### config.mk
export PLATFORM = asap7
export DESIGN_NAME = timer_scheduler_flat
export DESIGN_NICKNAME = d
export VERILOG_FILES = /design/src/rtl/timer_scheduler_pkg.sv /design/src/rtl/timer_scheduler_if.sv /design/src/rtl/timer_scheduler_delay_timer.sv /design/src/rtl/timer_scheduler.sv /design/src/flat_wrapper.sv
export SDC_FILE = /design/constraint.sdc
export NUM_CORES = 1
export LEC_CHECK = 0
export BUFFER_PORTS_ARGS = -buffer_cell BUFx2_ASAP7_75t_R
export CAP_MARGIN = 20
export CORE_UTILIZATION = 45
export CORNER = TC
export DETAILED_ROUTE_END_ITERATION = 7
export GPL_ROUTABILITY_DRIVEN = 0
export PLACE_DENSITY = 0.74
export SYNTH_ARGS = -nofsm -noshare
export SYNTH_HDL_FRONTEND = slang
export SYNTH_HIERARCHICAL = 1
export SYNTH_MINIMUM_KEEP_SIZE = 0
export SYNTH_SLANG_ARGS = --single-unit
export TNS_END_PERCENT = 10
### constraint.sdc
# times in ps, capacitances in fF
create_clock -name clk -period 865 [get_ports clk]
set_input_delay 86.5 -clock clk [delete_from_list [all_inputs] [get_ports clk]]
set_output_delay 86.5 -clock clk [all_outputs]
set_load 1 [all_outputs]
### src/rtl/timer_scheduler_pkg.sv
// Shared definitions for the timer scheduler: FSM state encoding and the
// per-requester multiplier field width.
package timer_scheduler_pkg;

    localparam int MULT_W = 2;

    typedef enum logic [1:0] {
        IDLE = 2'd0,
        RUN  = 2'd1,
        DONE = 2'd2
    } state_e;

endpackage

### src/rtl/timer_scheduler_if.sv
// Requester-facing bundle of the timer scheduler. The master side drives
// req/mult; the slave (scheduler) side drives grant/done/busy/owner and a state view.
interface timer_scheduler_if #(
    parameter int NREQ = 4
) ();
    import timer_scheduler_pkg::*;

    // req is a level: a requester raises it and holds it until its done pulse
    // is seen; dropping it while granted cancels the delay.
    logic [NREQ-1:0]        req;
    logic [MULT_W*NREQ-1:0] mult;
    logic [NREQ-1:0]        grant;
    logic [NREQ-1:0]        done;
    logic                   busy;
    logic [2:0]             owner;
    state_e                 state;

    modport master (
        output req, mult,
        input  grant, done, busy, owner, state
    );

    modport slave (
        input  req, mult,
        output grant, done, busy, owner, state
    );

endinterface

### src/rtl/timer_scheduler_delay_timer.sv
// Retriggerable delay timer: a start pulse loads the target and restarts the
// count at 1; expired is high while the count equals the target.
module delay_timer #(
    parameter int CW = 32
) (
    input  logic          clk,
    input  logic          reset,
    input  logic          start,
    input  logic          cancel,
    input  logic [CW-1:0] target,
    output logic          expired
);

    logic [CW-1:0] count_q, count_d;
    logic [CW-1:0] target_q, target_d;
    logic          running_q, running_d;

    assign expired = running_q && (count_q == target_q);

    always_comb begin
        count_d   = count_q;
        target_d  = target_q;
        running_d = running_q;
        if (cancel) begin
            count_d   = '0;
            running_d = 1'b0;
        end else if (start) begin
            target_d  = target;
            count_d   = CW'(1);
            running_d = 1'b1;
        end else if (running_q) begin
            // Stop counting once the target is hit so the flag lasts one cycle.
            if (expired) begin
                running_d = 1'b0;
            end else begin
                count_d = count_q + CW'(1);
            end
        end
    end

    always_ff @(posedge clk or negedge reset) begin
        if (!reset) begin
            count_q   <= '0;
            target_q  <= '0;
            running_q <= 1'b0;
        end else begin
            count_q   <= count_d;
            target_q  <= target_d;
            running_q <= running_d;
        end
    end

endmodule

### src/rtl/timer_scheduler.sv
// Round-robin arbiter that lends one delay timer to NREQ requesters, each asking
// for TVALUE<<mult cycles, and pulses the owner's done line when it elapses.
module timer_scheduler
    import timer_scheduler_pkg::*;
#(
    parameter int NREQ   = 4,
    parameter int TVALUE = 7,
    parameter int CW     = 32
) (
    input  logic                clk,
    input  logic                reset,
    timer_scheduler_if.slave    bus
);

    state_e        state_q, state_d;
    logic [2:0]    owner_q, owner_d;
    logic [2:0]    ptr_q, ptr_d;
    logic [NREQ-1:0] grant_q, grant_d;
    logic [NREQ-1:0] done_q, done_d;
    logic          busy_q, busy_d;

    logic          start;
    logic          cancel;
    logic          expired;
    logic [CW-1:0] target_new;

    logic [7:0]    req_pad;
    logic [15:0]   mult_pad;
    logic [7:0]    owner_oh;
    logic          found;
    logic [2:0]    win;
    logic [3:0]    idx;
    logic [MULT_W-1:0] win_mult;

    // Zero-padded copies let the 3-bit indices address any legal NREQ.
    assign req_pad  = 8'(bus.req);
    assign mult_pad = 16'(bus.mult);

    // Round-robin search starting just after the last granted requester.
    always_comb begin
        found = 1'b0;
        win   = '0;
        idx   = '0;
        for (int off = 1; off <= NREQ; off++) begin
            idx = {1'b0, ptr_q} + 4'(off);
            if (idx >= 4'(NREQ)) begin
                idx = idx - 4'(NREQ);
            end
            if (!found && req_pad[idx[2:0]]) begin
                found = 1'b1;
                win   = idx[2:0];
            end
        end
    end

    assign win_mult   = mult_pad[{win, 1'b0} +: MULT_W];
    assign target_new = CW'(TVALUE) << win_mult;

    always_comb begin
        state_d = state_q;
        owner_d = owner_q;
        ptr_d   = ptr_q;
        start   = 1'b0;
        cancel  = 1'b0;
        case (state_q)
            IDLE: begin
                if (found) begin
                    state_d = RUN;
                    owner_d = win;
                    ptr_d   = win;
                    start   = 1'b1;
                end
            end
            RUN: begin
                // A dropped request wins over a simultaneous expiry: no done.
                if (!req_pad[owner_q]) begin
                    state_d = IDLE;
                    cancel  = 1'b1;
                end else if (expired) begin
                    state_d = DONE;
                end
            end
            DONE: begin
                state_d = IDLE;
            end
            default: begin
                state_d = IDLE;
            end
        endcase
    end

    // Outputs are decoded from the next state so they appear registered.
    always_comb begin
        owner_oh = 8'b1 << owner_d;
        grant_d  = '0;
        done_d   = '0;
        if (state_d == RUN) begin
            grant_d = owner_oh[NREQ-1:0];
        end
        if (state_d == DONE) begin
            done_d = owner_oh[NREQ-1:0];
        end
        busy_d = (state_d != IDLE);
    end

    always_ff @(posedge clk or negedge reset) begin
        if (!reset) begin
            state_q <= IDLE;
            owner_q <= '0;
            ptr_q   <= 3'(NREQ - 1);
            grant_q <= '0;
            done_q  <= '0;
            busy_q  <= 1'b0;
        end else begin
            state_q <= state_d;
            owner_q <= owner_d;
            ptr_q   <= ptr_d;
            grant_q <= grant_d;
            done_q  <= done_d;
            busy_q  <= busy_d;
        end
    end

    delay_timer #(
        .CW (CW)
    ) u_delay_timer (
        .clk     (clk),
        .reset   (reset),
        .start   (start),
        .cancel  (cancel),
        .target  (target_new),
        .expired (expired)
    );

    assign bus.grant = grant_q;
    assign bus.done  = done_q;
    assign bus.busy  = busy_q;
    assign bus.owner = owner_q;
    assign bus.state = state_q;

endmodule

### src/flat_wrapper.sv
// flat-port wrapper written by rule: the top's interface ports become plain ports
module timer_scheduler_flat import timer_scheduler_pkg::*;
#(
    parameter int NREQ   = 4,
    parameter int TVALUE = 7,
    parameter int CW     = 32
)
  (clk, reset, bus_req, bus_mult, bus_grant, bus_done, bus_busy, bus_owner, bus_state);
  timer_scheduler_if #(.NREQ(NREQ)) bus_i ();
  input  logic clk;
  input  logic reset;
  input wire logic [$bits(bus_i.req)-1:0] bus_req;
  input wire logic [$bits(bus_i.mult)-1:0] bus_mult;
  output wire logic [$bits(bus_i.grant)-1:0] bus_grant;
  output wire logic [$bits(bus_i.done)-1:0] bus_done;
  output wire logic [$bits(bus_i.busy)-1:0] bus_busy;
  output wire logic [$bits(bus_i.owner)-1:0] bus_owner;
  output wire logic [$bits(bus_i.state)-1:0] bus_state;
  assign bus_i.req = bus_req;
  assign bus_i.mult = bus_mult;
  assign bus_grant = bus_i.grant;
  assign bus_done = bus_i.done;
  assign bus_busy = bus_i.busy;
  assign bus_owner = bus_i.owner;
  assign bus_state = bus_i.state;
  timer_scheduler #(.NREQ(NREQ), .TVALUE(TVALUE), .CW(CW)) u_core (.clk(clk), .reset(reset), .bus(bus_i));
endmodule
# Yosys cells after proc, flatten, opt, wreduce, memory -nomap -nowiden
# Index checks and enable logic that the tools add are counted.
[op_classes]
n_addsub = 9
mul = 0
n_div = 0
order_cmp = 9
n_eq_ne = 5
n_shift = 3
n_mux = 42
n_bitwise = 1
n_reduce_logical = 13
[ops]
columns = ["operator", "n"]
rows = [
  ["$mux W32", 4],
  ["$add A32 B1 Y32 const B", 1],
  ["$eq A32 B32 Y1", 1],
  ["$shl A3 B2 Y32 const A", 1],
  ["$mux W3", 10],
  ["$lt A3 B4 Y1 const B", 5],
  ["$mux W1", 17],
  ["$ge A4 B3 Y1 const B", 4],
  ["$shiftx A16 B5 Y2", 1],
  ["$bmux W1 S3", 5],
  ["$sub A3 B3 Y3 const B", 4],
  ["$add A3 B2 Y4 const B", 2],
  ["$mux W4", 2],
  ["$mux W2", 3],
  ["$reduce_and A2 Y1", 3],
  ["$add A3 B1 Y4 const B", 1],
  ["$add A3 B3 Y4 const B", 1],
  ["$eq A2 B1 Y1 const B", 2],
  ["$logic_and A1 B1 Y1", 4],
  ["$pmux W2 S2", 1],
  ["$shl A1 B3 Y4 const A", 1],
  ["$logic_not A1 Y1", 3],
  ["$ne A3 B1 Y1 const B", 1],
  ["$reduce_bool A3 Y1", 1],
  ["other kinds (4)", 4],
]
[word_totals]
regBits = 82
latchBits = 0
ram_bits = 0
romBits = 0
input_bits = 14
elab_cells = 91
n_memories = 0

# Logic depth before layout (Yosys ltp)
# Gate-level depths: netlist of the first run.
[depth]
depth_word = 19
ltp_mapped = 10
ltp_nobuf = 9

# Modules after synthesis
# The synthesis of the first run kept the hierarchy.
[modules_own_cells]
columns = ["mod", "instances", "cells_each", "area_per_inst_um2"]
rows = [
  ["delay_timer", 1, 369, 53.859],
  ["timer_scheduler", 1, 110, 14.084],
]

# Least setup slack after synthesis of the first run
# OpenSTA, ideal clock, no wires.
[synth_timing]
path_kind = "reg2reg"
startpoint = "register u_core.u_delay_timer.count_q[0]"
endpoint = "register u_core.u_delay_timer.count_q[25]"
arrival_time_ps = 360.9
slack_ps = 485.2
stages_incl_launch_ff = 8
n_path_buf = 0
synth_period_minus_slack_ps = 379.8
path_cell_list = "DFFASRHQNx1 -> OR5x1 -> OR4x1 -> OR4x1 -> OR5x1 -> NOR2x1 -> AND3x1 -> OA21x2"
[synth_between]
elab_chain_cells = 5
word_cells_on_any_way = 9
cone_classes = "1 x add/sub; 2 x eq/ne; 4 x mux; 2 x reduce/logical"
[synth_rtl]
columns = ["element", "line", "text"]
rows = [
  ["from (decl)", "timer_scheduler_delay_timer.sv:14", "logic [CW-1:0] count_q, count_d;"],
  ["from (signal assigned)", "timer_scheduler_delay_timer.sv:47", "count_q <= count_d;"],
  ["$add A32 B1 Y32", "timer_scheduler_delay_timer.sv:36", "count_d = count_q + CW'(1);"],
  ["$mux W32", "timer_scheduler_delay_timer.sv:33", "if (expired) begin"],
  ["$mux W32", "timer_scheduler_delay_timer.sv:31", "end else if (running_q) begin"],
  ["$mux W32", "timer_scheduler_delay_timer.sv:27", "end else if (start) begin"],
  ["$mux W32", "timer_scheduler_delay_timer.sv:24", "if (cancel) begin"],
]
# Several ways; a longest one is shown, not always the timed one. The select of a mux whose other input is x is not followed.
# A chain may end at the register's enable or synchronous reset.

# Final worst setup path of the first run
[layout_timing]
startpoint = "register u_core.u_delay_timer.count_q[2]"
endpoint = "register u_core.u_delay_timer.count_q[22]"
# The elaborated chain is that of the path after synthesis.

==> results.cfg, run 1 <==
[run_status]
status = complete, no violations

[grt]
grt-ovfl-total = 0
grtUsageTotal = 0.0785
grt_pass1_wl_um = 2090
grt_max_degree = 51
grt_pass1_vias = 4290

[synthesis]
async_flop_share = 1.00
ys_ff_latch = 81
synth_common_cells = DFFASRHQNx1, INVx1, AO21x1
yosys_warnings = 34
avgSynthCellArea_um2 = 0.142
synth_seq_area_share = 0.452
ys.flop_type = DFFASRHQNx1
synthesis.instances = 479
ys_types = 36
synth.top_cell.area_share = 0.452
yosysTopAreaCell = DFFASRHQNx1
syn_area_um2 = 67.9
synth_area_leaders = DFFASRHQNx1, AO21x1, NOR2x1
synth.most_common_cell = DFFASRHQNx1

[clock_tree]
clkSlewWorstSetupHoldPaths_ps = 26
postCtsSetupBuffers = 0
cts_made_buffers = 9
cts_tree = done
root_buffer = BUFx4
worstSkewPairLatency_ps = 65
cts_hold_buf = 0
clk_path_buf_depth = 2
cts_resized = 0
htree_num_levels = 3
cts_sinks = 81

[sta]
finalClockSkew_ps = 4.81
hold_viol = 0
tightest_slew_ps = 183
grt_setup_unrepaired = no
layout_min_cycle_time_ps = 428
fmax_mhz = 2330
final.setup.tns_ps = 0
setup_viol = 0
max_slew_margin = 0.430
fin_crit_sh = 0.495
maxSlewViolCount = 0

[floorplanning]
start_util = 0.456
die_area_um2 = 204
die_h_um = 14.3
die_w_um = 14.3
core_um2 = 149
io_pins = 28
fp-row-count = 45

[setup_path]
critical_path_class = reg2reg
rr_worst_depth = 6
arrival_ps = 476
crit_path_start_kind = flip-flop
path_max_fanout = 9
required_ps = 913
endpoint_kind = flip-flop
reg2reg_slack_ps = 437

[pwr]
fin_total_pwr_w = 0.000436
p_leak_nw = 46.7
power.density_nw_per_um2 = 5660
vdd_ir_drop_max_v = 0.00196

[min_path]
hp-class = in2async

[flow_run]
cap_violations = 0

[routing]
wl_per_cell_um = 1.83
wirelength_m2_um = 466
vias_per_cell = 6.87
dr_wl_m3_um = 652
wl_m4_um = 120
drc = 0
vias = 4765
drtIter0Drc = 67
totalWireLength_um = 1270
antenna_left = 0
drtPass1Iterations = 4

[finish]
fin_util = 0.517
diodes = 0
nets = 613
area_growth_pct = 13.4
drive_gt1_frac = 0.210

[place]
numPortBuffers = 27
hpwlAfterDp_um = 933
[layer usage]
metal,share of wire,track usage
M2,0.37,0.181
M3,0.51,0.158
M4,0.095,0.0218
M5,0.022,0.0229
M6,0,0
M7,0,0
[worst max-delay path, stage by stage (launching register included)]
cell and delay, ps:
DFFASRHQNx1 83, OR5x1 73, OR4x1 60, OR5x1 79
AOI211x1 57, AND3x1 34, OA21x2 21
[through the flow]
| stage | hold WS, ps | area [um2] | std cells | worst slack [ps] |
|---|---|---|---|---|
| after global placement | 65.9 | 75.4 | 678 | 433 |
| after CTS | 40.5 | 77.0 | 694 | 443 |
| after floorplan | 59.8 | 72.5 | 583 | 485 |
| after detailed placement | 66.6 | 75.4 | 678 | 425 |
| final | 37.6 | 77.0 | 694 | 437 |
| after global routing | 40.5 | 77.0 | 694 | 427 |
[sequential cells by signal (all words and copies together), names as in the netlist]
signal	cells
u_core/ptr_q	2
u_core/bus.grant	4
u_core/bus.done	4
u_core/bus.busy	1
u_core/u_delay_timer/running_q	1
u_core/u_delay_timer/target_q	32
u_core/bus.owner	3
u_core/u_delay_timer/count_q	32
u_core/bus.state	2
[placed cells by master (no fill, tap or decap), types with 3 or more instances in the layout]
cell	count
INVx3	3
OA21x2	15
AND3x1	35
OA211x2	16
OAI22x1	5
OR2x2	10
INVx6	3
AOI211x1	4
OR4x1	22
INVx1	66
TIELOx1	26
AND2x2	10
DFFASRHQNx1	81
NAND2x1	10
AO31x2	3
OAI21x1	8
XOR2x2	18
AO21x1	46
BUFx4	9
AOI21x1	10
AO32x1	3
OR3x1	20
NOR2x1	36
TIEHIx1	81
BUFx2	27
AND3x2	3
AO22x1	9
OR5x1	9
[cells by family after synthesis]
family,synth area share
simple gates,0.222
other cells,0.00193
buf+inv,0.0717
compound gates,0.208
xor+xnor,0.0448
flops,0.452
[power breakdown]
group / total (W) / internal, W / leakage, nW / switching, W
sequential: 0.000155 / 0.000130 / 12.7 / 0.0000244
clock: 0.0000668 / 0.0000259 / 1.90 / 0.0000409
combinational: 0.000214 / 0.0000956 / 32.1 / 0.000119
[path summary, 6_finish.rpt]
kind                                                  from                          endpoint
hold reg to reg                            u_core/ptr_q[0]                   u_core/ptr_q[0]
setup / recovery           u_core/u_delay_timer/count_q[2]  u_core/u_delay_timer/count_q[22]
max in group asynchronous                            reset                   u_core/ptr_q[0]
setup reg to reg           u_core/u_delay_timer/count_q[2]  u_core/u_delay_timer/count_q[22]
hold / removal                                       reset  u_core/u_delay_timer/count_q[22]
min in group clk                           u_core/ptr_q[0]                   u_core/ptr_q[0]
[layout make-up]
type	instances	area [um2]
Inverter	68	3.12
Tap cell	90	2.62
Sequential cell	81	30.7
Multi-Input combinational cell	304	32.2
Fill cell	756	71.9
Timing Repair Buffer	28	2.06
Clock inverter	6	0.510
Clock buffer	10	1.09
Tie cell	107	4.68
No activity file was read; power rests on OpenSTA's default activity.
==> run 2, diff against run 1 <==
- clock period: 865 -> 400 ps (I/O delays scaled with it)
==> run 2 against run 1 <==
  * Clock skew rose by 0.31 ps
  * First-iteration DRC count up 84%
  * Critical endpoint unchanged
  * Die area unchanged
  * Sequential share of layout area is 1.1 points lower
==> results.cfg, run 2 (synthesized netlist as in run 1, its figures left out) <==
[routing]
antenna_left = 0
totalWireLength_um = 1310
vias = 4845
drtPass1Iterations = 4
drc = 0
vias_per_cell = 6.76
drtIter0Drc = 123
wl_per_cell_um = 1.82

[grt]
grt-ovfl-total = 0
grt_util_m4 = 0.0193
grt_max_degree = 37
grtUsageTotal = 0.0803
grt_pass1_vias = 4482
grtUsagem3 = 0.164
use_m2 = 0.185
grt_pass1_wl_um = 2140
top_usage_layer = M2

[clock_tree]
clk_path_buf_depth = 2
root_buffer = BUFx4
cts_tree = done
htree_num_levels = 3
cts_sinks = 81
cts_resized = 0
clkSlewWorstSetupHoldPaths_ps = 26
worstSkewPairLatency_ps = 65
cts_made_buffers = 9

[sta]
layout_min_cycle_time_ps = 385
finalClockSkew_ps = 5.12
final.setup.tns_ps = 0
setup_viol = 0
grt_setup_unrepaired = no
max_slew_margin = 0.594
hold_viol = 0
maxSlewViolCount = 0
tightest_slew_ps = 130
fmax_mhz = 2600
fin_crit_sh = 0.961

[setup_path]
reg2reg_slack_ps = 15
cp_slowest_stage_delay_ps = 79
endpoint_kind = flip-flop
crit_top_cell = OR5x1
arrival_ps = 433
required_ps = 448
cp_num_buf_inv = 0
path_max_fanout = 9
critical_path_class = reg2reg
cp_cell_sequence = OR5x1, OR4x1, OR5x1, AOI211x1, AND3x1, OA21x2
r2r-start = u_core/u_delay_timer/count_q[0]
crit_path_start_kind = flip-flop
crit_family = simple AND/OR/NAND/NOR gates
reg2reg_to = u_core/u_delay_timer/count_q[22]
cp_slowest_cell = OR5x1
rr_worst_depth = 6

[finish]
area_growth_pct = 16.7
diodes = 0
fillCellCount = 731
nets = 636
seq_area_um2 = 30.7
fin_util = 0.532
drive_gt1_frac = 0.239
largest_registers = u_core/u_delay_timer/count_q x32, u_core/u_delay_timer/target_q x32
mostFrequentLayoutCells = DFFASRHQNx1, TIEHIx1, INVx1
multi_input_area_um2 = 32.2

[floorplanning]
die_h_um = 14.3
core_um2 = 149
die_w_um = 14.3
die_area_um2 = 204
fp-row-count = 45
io_pins = 28
start_util = 0.456

[pwr]
power_frac_comb = 0.497
clkPwrFrac = 0.163
p_leak_nw = 51.1
power.density_nw_per_um2 = 12400
p_switching_w = 0.000399
pwr-share-seq = 0.340
p_int_w = 0.000580
fin_total_pwr_w = 0.000980
swShare = 0.408
vdd_ir_drop_max_v = 0.00312

[min_path]
hp-class = in2async

[flow_run]
cap_violations = 0

[place]
hpwlAfterDp_um = 1000
numPortBuffers = 27

[run_status]
status = complete, no violations
## run 2: cell count changes in the layout (fill, tap and decap cells not counted), sizes merged
cell / delta
BUF: +26
INV: -3
## run 2: cell type report
class | instances | area share
multi-input cells | 304 | 0.407
flip-flops and latches | 81 | 0.387
tie cells | 107 | 0.0590
repair buffers | 51 | 0.0518
inverters | 68 | 0.0393
well taps | 90 | 0.0331
clock buffers | 13 | 0.0199
clock inverters | 3 | 0.00313
## run 2: timing repair
action                                 in CTS  in global routing
endpoints found under the hold margin      24                  0
setup buffers                               0                  0
hold buffers                                1                  0
## run 2: power groups by stage
stage | combinational, W | clock (W) | sequential, W
final | 0.000487 | 0.000160 | 0.000333
after global placement | 0.000479 | 0 | 0.000338
after detailed placement | 0.000485 | 0 | 0.000339
after floorplan | 0.000430 | 0 | 0.000331
after CTS | 0.000487 | 0.000160 | 0.000333
after global routing | 0.000514 | 0.000168 | 0.000337
## run 2: through the flow
step / area [um2] / setup slack, ps / hold slack [ps] / instances
2_1_floorplan: 72.5 / 20.2 / 13.3 / 583
3_3_place_gp: 77.4 / 27.8 / 65.8 / 700
3_5_place_dp: 77.4 / 22.2 / 65.7 / 700
4_1_cts: 79.3 / 17.9 / 8.76 / 717
5_1_grt: 79.3 / 6.86 / 9.83 / 717
6_report: 79.3 / 15.5 / 8.84 / 717
## run 2: worst max-delay path by stage
stage                                               start                                to  cells after the start
after floorplan           u_core/u_delay_timer/count_q[0]  u_core/u_delay_timer/count_q[25]                      7
after global placement    u_core/u_delay_timer/count_q[0]  u_core/u_delay_timer/count_q[31]                      6
after detailed placement  u_core/u_delay_timer/count_q[0]  u_core/u_delay_timer/count_q[31]                      6
after CTS                 u_core/u_delay_timer/count_q[0]  u_core/u_delay_timer/count_q[22]                      6
after global routing      u_core/u_delay_timer/count_q[0]  u_core/u_delay_timer/count_q[22]                      6
final                     u_core/u_delay_timer/count_q[0]  u_core/u_delay_timer/count_q[22]                      6
## run 2: layer usage
layer,wire (um),vias up
M1,-,1832
M4,126,30
M7,0,-
M3,659,316
M6,0,0
M5,26,0
M2,493,2667
